<file path="config.mk">
export PLATFORM = asap7
export DESIGN_NAME = instruction_fetch
export DESIGN_NICKNAME = d
export VERILOG_FILES = /design/src/rtl/redux_pkg.sv /design/src/rtl/pc_counter.sv /design/src/rtl/instruction_fetch.sv
export SDC_FILE = /design/constraint.sdc
export NUM_CORES = 1
export LEC_CHECK = 0
export ABC_CLOCK_PERIOD_IN_PS = 162
export BUFFER_PORTS_ARGS = -buffer_cell BUFx3_ASAP7_75t_R
export CAP_MARGIN = 20
export CORE_UTILIZATION = 45
export CORNER = BC
export CTS_CLUSTER_SIZE = 20
export DETAILED_ROUTE_END_ITERATION = 10
export GPL_TIMING_DRIVEN = 0
export PLACE_DENSITY = 0.75
export SLEW_MARGIN = 30
export SYNTH_ARGS = -nofsm -noshare
export SYNTH_HDL_FRONTEND = slang
export SYNTH_SLANG_ARGS = --single-unit
</file>
<file path="constraint.sdc">
# times in ps, capacitances in fF
create_clock -name clk -period 162 [get_ports clk]
set_clock_uncertainty 10 [all_clocks]
set_input_delay 32.4 -clock clk [delete_from_list [all_inputs] [get_ports clk]]
set_output_delay 32.4 -clock clk [all_outputs]
set_load 10 [all_outputs]
</file>
<file path="src/rtl/redux_pkg.sv">
// Shared defaults and encodings for the fetch front end: bus widths, reset
// address, opcode field position and the fetch FSM state enum.
package redux_pkg;

  localparam int PC_W_DEF    = 8;
  localparam int INSTR_W_DEF = 8;
  localparam logic [PC_W_DEF-1:0] RESET_PC_DEF = 8'h00;

  // Opcode is the top nibble of the instruction word.
  localparam int OPCODE_W  = 4;
  localparam int OPCODE_HI = INSTR_W_DEF - 1;
  localparam int OPCODE_LO = INSTR_W_DEF - OPCODE_W;

  typedef enum logic [1:0] {
    ST_IDLE  = 2'd0,
    ST_FETCH = 2'd1,
    ST_HOLD  = 2'd2
  } fetch_state_e;

endpackage

</file>
<file path="src/rtl/pc_counter.sv">
// Program counter: load has priority over increment, wraps modulo 2^PC_W,
// asynchronously returns to RESET_PC.
module pc_counter
  import redux_pkg::*;
#(
  parameter int              PC_W     = PC_W_DEF,
  parameter logic [PC_W-1:0] RESET_PC = PC_W'(RESET_PC_DEF)
) (
  input  logic            clk,
  input  logic            rst,
  input  logic            load,
  input  logic [PC_W-1:0] load_val,
  input  logic            inc,
  output logic [PC_W-1:0] pc
);

  logic [PC_W-1:0] pc_q, pc_d;

  always_comb begin
    pc_d = pc_q;
    if (load) begin
      pc_d = load_val;
    end else if (inc) begin
      pc_d = pc_q + PC_W'(1);
    end
  end

  always_ff @(posedge clk or posedge rst) begin
    if (rst) begin
      pc_q <= RESET_PC;
    end else begin
      pc_q <= pc_d;
    end
  end

  assign pc = pc_q;

endmodule

</file>
<file path="src/rtl/instruction_fetch.sv">
// Instruction fetch: issues one memory read at a time, holds the returned word
// for decode under a valid/ready handshake, and honours branch redirects.
module instruction_fetch
  import redux_pkg::*;
#(
  parameter int              PC_W     = PC_W_DEF,
  parameter int              INSTR_W  = INSTR_W_DEF,
  parameter logic [PC_W-1:0] RESET_PC = PC_W'(RESET_PC_DEF)
) (
  input  logic               clk,
  input  logic               rst,
  input  logic               run,
  output logic               imem_req,
  output logic [PC_W-1:0]    imem_addr,
  input  logic               imem_ack,
  input  logic [INSTR_W-1:0] imem_data,
  output logic               instr_valid,
  input  logic               instr_ready,
  output logic [INSTR_W-1:0] instr,
  output logic [OPCODE_W-1:0] opcode,
  output logic [PC_W-1:0]    instr_pc,
  input  logic               redirect,
  input  logic [PC_W-1:0]    redirect_pc
);

  fetch_state_e       state_q, state_d;
  logic               kill_q, kill_d;
  logic [INSTR_W-1:0] instr_q, instr_d;
  logic [PC_W-1:0]    instr_pc_q, instr_pc_d;
  logic [PC_W-1:0]    pc;
  logic               pc_inc;

  pc_counter #(
    .PC_W     (PC_W),
    .RESET_PC (RESET_PC)
  ) u_pc (
    .clk      (clk),
    .rst      (rst),
    .load     (redirect),
    .load_val (redirect_pc),
    .inc      (pc_inc),
    .pc       (pc)
  );

  always_comb begin
    state_d    = state_q;
    kill_d     = kill_q;
    instr_d    = instr_q;
    instr_pc_d = instr_pc_q;
    pc_inc     = 1'b0;
    case (state_q)
      ST_IDLE: begin
        if (run) state_d = ST_FETCH;
      end
      ST_FETCH: begin
        if (imem_ack) begin
          // A redirect or a pending kill turns this ack into a discard.
          if (redirect || kill_q) begin
            kill_d = 1'b0;
          end else begin
            instr_d    = imem_data;
            instr_pc_d = pc;
            pc_inc     = 1'b1;
            state_d    = ST_HOLD;
          end
        end else if (redirect) begin
          // The in-flight read targets the old address; drop its ack.
          kill_d = 1'b1;
        end
      end
      ST_HOLD: begin
        if (redirect) begin
          state_d = ST_FETCH;
        end else if (instr_ready) begin
          state_d = run ? ST_FETCH : ST_IDLE;
        end
      end
      default: state_d = ST_IDLE;
    endcase
  end

  always_ff @(posedge clk or posedge rst) begin
    if (rst) begin
      state_q    <= ST_IDLE;
      kill_q     <= 1'b0;
      instr_q    <= '0;
      instr_pc_q <= '0;
    end else begin
      state_q    <= state_d;
      kill_q     <= kill_d;
      instr_q    <= instr_d;
      instr_pc_q <= instr_pc_d;
    end
  end

  assign imem_req    = (state_q == ST_FETCH);
  assign imem_addr   = pc;
  assign instr_valid = (state_q == ST_HOLD);
  assign instr       = instr_q;
  assign opcode      = instr_q[INSTR_W-1 -: OPCODE_W];
  assign instr_pc    = instr_pc_q;

endmodule

</file>
# Word-level counts from Yosys, hierarchy flattened
# Cells that the tools add are included.
# totals
word_cells	36
input_bits	22
ff_bits	27
out_inout_bits	30
# op_classes
eq_ne	7
addsub	1
muxes	15
n_bitwise	1
reduce_logical	7
# ops
op	n
2-to-1 mux 8 bit	2
2-to-1 mux 2 bit	5
adder 8 x 1 -> 8 bit, second input constant	1
2-to-1 mux 1 bit	7
one-hot mux 2 bit (3 select lines)	1
AND reduction 3 bit	2
!= test 2 x 1 -> 1 bit, second input constant	2
!= test 2 bit, second input constant	2
AND reduction 4 bit	1
nonzero test 2 bit	2
!= test 3 x 1 -> 1 bit, second input constant	1
== test 2 x 1 -> 1 bit, second input constant	1
== test 2 bit, second input constant	1
zero test 2 bit	1
logical OR 1 bit	1
NOT 1 bit	1

# Depth between registers and ports, before layout
# Gate-level depths: netlist (run 1).
# logic_depth
word_depth	6
mapped_depth	5
mapped_depth_nobuf	4

# Modules after synthesis
# Synthesis (run 1) repeated with hierarchy kept, for this count alone.
# unflattened
hier_cells	147
hier_area_um2	21.170
# modules_own_cells
module	seq_area_each_um2	n_inst	area_per_inst_um2	cells_each
instruction_fetch	7.203	1	14.230	95
pc_counter	3.033	1	6.940	52

# Least setup slack after synthesis (run 1)
# OpenSTA, ideal clock, no wires.
# synth_path
path_type	register to register
start	register state_q[0]
end	register instr_q[7], in the netlist instr[7]
period_less_slack_ps	185.6
path_stages_with_launch	6
setup_ps	14.8
path_buffers	2
t_required_ps	137.2
arrival_time_ps	160.8
setup_slack_ps	-23.6
path_cell_list	DFFASRHQNx1 INVx1 AND5x1 BUFx3 BUFx3 OA21x2
# synth_between
elab_chain_len	2
# synth_rtl
item	line_no	rtl
from (decl)	instruction_fetch.sv:26	fetch_state_e state_q, state_d;
from (signal assigned)	instruction_fetch.sv:89	state_q <= state_d;
== test 2 x 1 -> 1 bit	instruction_fetch.sv:51	case (state_q)
AND reduction 3 bit (no line)	-	
to (signal assigned)	instruction_fetch.sv:91	instr_q <= instr_d;
to (decl)	instruction_fetch.sv:28	logic [INSTR_W-1:0] instr_q, instr_d;
# No other way between the ends.
# A chain may end at the register's enable or synchronous reset.

# Final worst setup path (run 1)
# layout_path
start	register state_q[1]
end	register u_pc.pc_q[1], in the netlist u_pc.pc[1]
# layout_between
elab_chain_len	3
# layout_rtl
item	line_no	rtl
== test 2 x 1 -> 1 bit	instruction_fetch.sv:51	
2-to-1 mux 1 bit	instruction_fetch.sv:51	
nonzero test 2 bit (no line)	-	
to (signal assigned)	pc_counter.sv:32	pc_q <= pc_d;
to (decl)	pc_counter.sv:17	logic [PC_W-1:0] pc_q, pc_d;
# No other way between the ends.

==> impl_metrics.json, run 1 <==
{
  "ys_seq_area_share_pct": 50.8,
  "clockRootBuffer": "BUFx2",
  "routedWlPerCell_um": 1.79,
  "clockBufferDepth": 2,
  "worst_setup_path_start_kind": "flop",
  "power_density_mw_per_mm2": 52300,
  "synth_common_cells": "DFFASRHQNx1, INVx1, OA21x2, NAND2x1, OR2x2",
  "seq_area_um2": 10.2,
  "async_flop_share_pct": 100,
  "multi_input_area_um2": 8.65,
  "clkLatencyLatePin_ps": 38,
  "clk_pin_slew_ps": 34,
  "firstDrtPassIters": 2,
  "nets": 296,
  "netlist_area_um2": 20.2,
  "htreeDepth": 1,
  "rows": 24,
  "fmax_ghz": 5.46,
  "drc_errors": 0,
  "worstPathMaxFanout": 5,
  "cts_tree": "done",
  "synth_ff_type": "DFFASRHQNx1",
  "port_buffers": 51,
  "relSlewSlack_pct": 47.9,
  "tightest_slew_ps": 167,
  "min_period_over_period_pct": 113,
  "peakVddDrop_mv": 9.46,
  "grt_pass1_vias": 1853,
  "ys_ff_latch": 27,
  "synthDistinctLibCells": 26,
  "yosys.area.top_type_share_pct": 50.8,
  "ios": 52,
  "vias_per_cell": 5.89,
  "finalSetupViolCount": 35,
  "die_h_um": 8.69,
  "crit_arrival_ps": 198,
  "finalSetupTns_ps": -396,
  "start_util_pct": 46.8,
  "syn_avg_cell_area_um2": 0.142,
  "diodes": 0,
  "yosys_warnings": 1,
  "synthToLayoutAreaGrowth_pct": 72.1,
  "status": "finished, violations left",
  "postRouteAntennaNets": 0,
  "hold_path.class": "in2reg",
  "vias": 1892,
  "die_area_um2": 75.5,
  "num-fill-cells": 196,
  "endpoint_kind": "flop",
  "synthTopCellsByArea": "DFFASRHQNx1, OA21x2, INVx1",
  "rsz0062_at_grt": "true",
  "grt_pass1_wl_um": 855,
  "gp_congestion": 0.484,
  "hold_viol": 0,
  "layout-drive-gt1-share_pct": 61.9,
  "violations": "setup timing",
  "cts_buffers": 3,
  "drv_cap": 0,
  "drt-initial-drc-count": 29,
  "grt_usage_pct": 8.85,
  "slew_violations": 0,
  "synth_top_cell_by_area": "DFFASRHQNx1",
  "required_ps": 177,
  "dp_slack_ps": -23.6,
  "total_leakage_power_nw": 21.2,
  "die_w_um": 8.69,
  "grt_max_degree": 28,
  "cts.sinks": 27,
  "drt-total-wl_um": 574,
  "coreArea_um2": 43.0,
  "worstSetupPathType": "reg2reg",
  "post-route-min-period_ps": 183,
  "dpl_cell_area_um2": 27.5,
  "finalWorstSetupSlack_ps": -21.0,
  "whs_ps": 3.15,
  "final_area_um2": 34.7,
  "synthCells": 142,
  "grt_overflow_total": 0,
  "dp_hpwl_um": 319
}
==> area by class of cell <==
class	instances	share of cell area [%]
tap	48	4.04
inverter	28	4.29
multi-input combinational	78	24.9
tie	27	3.40
buffer	7	2.40
timing repair buffer	102	30.6
clock buffer	4	0.841
sequential	27	29.5
==> metrics by stage <==
| step | utilization [%] | std cells | total power [W] |
|---|---|---|---|
| 2_1_floorplan | - | 168 | 0.00117 |
| 3_3_place_gp | 63.9 | 267 | 0.00139 |
| 3_5_place_dp | 63.9 | 267 | 0.00140 |
| 4_1_cts | 77.6 | 315 | 0.00174 |
| 5_1_grt | 80.6 | 321 | 0.00185 |
| 6_report | 80.6 | 321 | 0.00181 |
==> critical path: stages (launching register included) <==
cell and delay, ps:
DFFASRHQNx1 48, BUFx3 18, BUFx6f 12, AND5x2 28, BUFx6f 17, AO32x1 19
AO221x1 16
==> what timing repair did <==
action | CTS | global route
hold endpoints to repair | 4 | 1
pin swaps | 10 | 5
gates resized for setup | 58 | 28
gates cloned | 3 | 0
hold buffers | 5 | 1
endpoints found under the setup margin | 39 | 46
setup buffers | 37 | 6
==> registers in the layout, indices dropped and copies added, names as in the netlist <==
signal,flops
instr,8
instr_pc,8
kill_q,1
state_q,2
u_pc.pc,8
==> cell usage in the layout, fill, tap and decap left out, drive strengths merged <==
master     synthesis  routed
BUF                9     113
INV               28      28
DFFASRHQN         27      27
TIEHI              1      27
OA21              17      17
NAND2              9       9
OR2                8       8
AO21               7       7
AND2               7       7
OR3                4       4
NOR2               4       4
OR4                3       4
XNOR2              4       4
AO32               2       2
AO221              2       2
OR5                2       2
AOI21              2       2
AND4               1       1
AND5               1       1
AOI211             1       1
AOI22              1       1
AO222              1       1
OA211              1       1
==> final timing paths <==
check                                    start          to  slack, ps  cells after the start
max in group asynchronous                  rst    instr[5]         94                      2
min in group asynchronous                  rst    instr[0]         21                      2
worst min register to register        instr[0]    instr[0]         41                      2
worst max-delay path                state_q[1]  u_pc.pc[1]        -21                      6
worst min-delay path            redirect_pc[5]  u_pc.pc[5]          3                      3
worst max register to register      state_q[1]  u_pc.pc[1]        -21                      6
==> kinds of logic after synthesis <==
family / after synthesis / share of synthesized area, %
AND/OR/NAND/NOR: 39 / 17.7
XOR/XNOR: 4 / 3.33
flip-flops: 27 / 50.8
buffers and inverters: 37 / 9.55
AO/OA/AOI/OAI: 34 / 18.5
other: 1 / 0.217
==> where the power goes <==
group          internal, W  leakage, nW  switching (W)  total [W]
logic             0.000567         17.8       0.000704    0.00127
clock network    0.0000333        0.174      0.0000747   0.000108
registers         0.000386         3.23      0.0000496   0.000436
==> routing by layer <==
layer	vias to the layer above	routed length [µm]	global-route usage, %
M1	690	-	-
M5	0	32	3.96
M4	41	54	2.59
M2	1020	180	17.5
M3	141	306	19.0
M6	0	0	0
M7	-	0	0
Note: power is estimated with default switching activity, not from simulation.
==> run 2: changes to the inputs <==
--- a/config.mk
+++ b/config.mk
@@ -8,6 +8,7 @@
 export ABC_CLOCK_PERIOD_IN_PS = 162
 export BUFFER_PORTS_ARGS = -buffer_cell BUFx3_ASAP7_75t_R
 export CAP_MARGIN = 20
+export CORE_ASPECT_RATIO = 2
 export CORE_UTILIZATION = 45
 export CORNER = BC
 export CTS_CLUSTER_SIZE = 20
==> impl_metrics.json, run 2 (synthesis results as in run 1) <==
{
  "whs_path_depth": 3,
  "dpl_cell_area_um2": 28.1,
  "crit_arrival_ps": 201,
  "relSlewSlack_pct": 48.3,
  "final_area_um2": 34.5,
  "vias_per_cell": 5.53,
  "hold_viol": 0,
  "layout_common_cells": "BUFx3, DFFASRHQNx1, TIEHIx1, BUFx6f, OA21x2",
  "grt_overflow_total": 0,
  "grt_pass1_vias": 1729,
  "whs_ps": 2.59,
  "diodes": 0,
  "clk_pin_slew_ps": 33,
  "mostFrequentLayoutCell": "BUFx3",
  "cts_buffers": 3,
  "die_h_um": 11.5,
  "final_cells": 335,
  "num-fill-cells": 190,
  "port_buffers": 51,
  "min_period_over_period_pct": 115,
  "power_density_mw_per_mm2": 52100,
  "placed_cells": 287,
  "cts.sinks": 27,
  "nets": 290,
  "fmax_ghz": 5.38,
  "htreeDepth": 1,
  "p_total_w": 0.00180,
  "violations": "setup timing",
  "total_leakage_power_nw": 20.5,
  "dp_slack_ps": -24.0,
  "worstPathMaxFanout": 8,
  "grt_pass1_wl_um": 829,
  "r2r_cells": 6,
  "firstDrtPassIters": 4,
  "clockRootBuffer": "BUFx2",
  "finalSetupViolCount": 37,
  "postRouteAntennaNets": 0,
  "grt_max_degree": 28,
  "peakVddDrop_mv": 17.5,
  "drt-total-wl_um": 566,
  "worstSetupPathType": "reg2reg",
  "finalWorstSetupSlack_ps": -23.9,
  "rows": 34,
  "die_area_um2": 77.2,
  "rsz0062_at_grt": "true",
  "post-route-min-period_ps": 186,
  "slew_violations": 0,
  "tightest_slew_ps": 165,
  "cts_tree": "done",
  "drc_errors": 0,
  "worst_setup_path_start_kind": "flop",
  "endpoint_kind": "flop",
  "drv_cap": 0,
  "routedWlPerCell_um": 1.69,
  "die_w_um": 6.73,
  "vias": 1853,
  "coreArea_um2": 43.1,
  "grt_usage_pct": 8.57,
  "dp_hpwl_um": 356,
  "clockBufferDepth": 2,
  "required_ps": 177,
  "layout-drive-gt1-share_pct": 59.6,
  "ios": 52,
  "clkLatencyLatePin_ps": 38,
  "drt-initial-drc-count": 27,
  "synthToLayoutAreaGrowth_pct": 71.2,
  "status": "finished, violations left",
  "hold_path.class": "in2reg",
  "start_util_pct": 46.7,
  "gp_congestion": 0.545
}
run 2: layout make-up:
| cell class | instances | area (µm²) | share of cell area [%] |
|---|---|---|---|
| inverter | 28 | 1.47 | 4.27 |
| multi-input combinational | 77 | 8.30 | 24.0 |
| clock buffer | 4 | 0.292 | 0.845 |
| tie | 27 | 1.18 | 3.42 |
| timing repair buffer | 95 | 9.97 | 28.9 |
| sequential | 27 | 10.2 | 29.7 |
| tap | 68 | 1.98 | 5.75 |
| buffer | 9 | 1.06 | 3.09 |
run 2: critical path, stage by stage, from the launching register on:
cell,delay [ps]
DFFASRHQNx1,51
BUFx3,19
BUFx6f,13
AND5x2,28
BUFx6f,18
AO32x1,18
AO221x1,15
run 2: layer usage:
metal | vias up | wire (µm) | track usage [%]
M1 | 675 | - | -
M2 | 1009 | 160 | 15.9
M3 | 133 | 326 | 19.4
M4 | 36 | 52 | 3.01
M5 | 0 | 26 | 2.83
M6 | 0 | 0 | 0
M7 | - | 0 | 0
run 2: report_power, final:
part	internal (W)	switching [W]	total, W
Sequential	0.000386	0.0000539	0.000440
Combinational	0.000557	0.000692	0.00125
Clock	0.0000333	0.0000751	0.000108
Total	0.000976	0.000822	0.00180
run 2: path summary, 6_finish.rpt:
kind | from | endpoint | slack [ps]
min in group asynchronous | rst | instr[3] | 20
setup / recovery | state_q[1] | u_pc.pc[1] | -24
max in group asynchronous | rst | u_pc.pc[6] | 95
setup reg to reg | state_q[1] | u_pc.pc[1] | -24
hold reg to reg | instr_pc[4] | instr_pc[4] | 40
hold / removal | redirect_pc[5] | u_pc.pc[5] | 3
run 2: what timing repair did:
action | CTS | global route
resized for setup | 58 | 22
pin swaps | 5 | 6
hold buffers | 6 | 0
gates cloned | 2 | 0
setup buffers | 26 | 10
hold endpoints to repair | 5 | 0
endpoints found under the setup margin | 39 | 48
run 2: stage by stage:
stage / setup TNS (ps) / util [%]
floorplan: -256 / -
global route: -648 / 80.0
global placement: -457 / 65.1
detailed placement: -503 / 65.1
CTS: -460 / 76.3
finish: -526 / 80.0
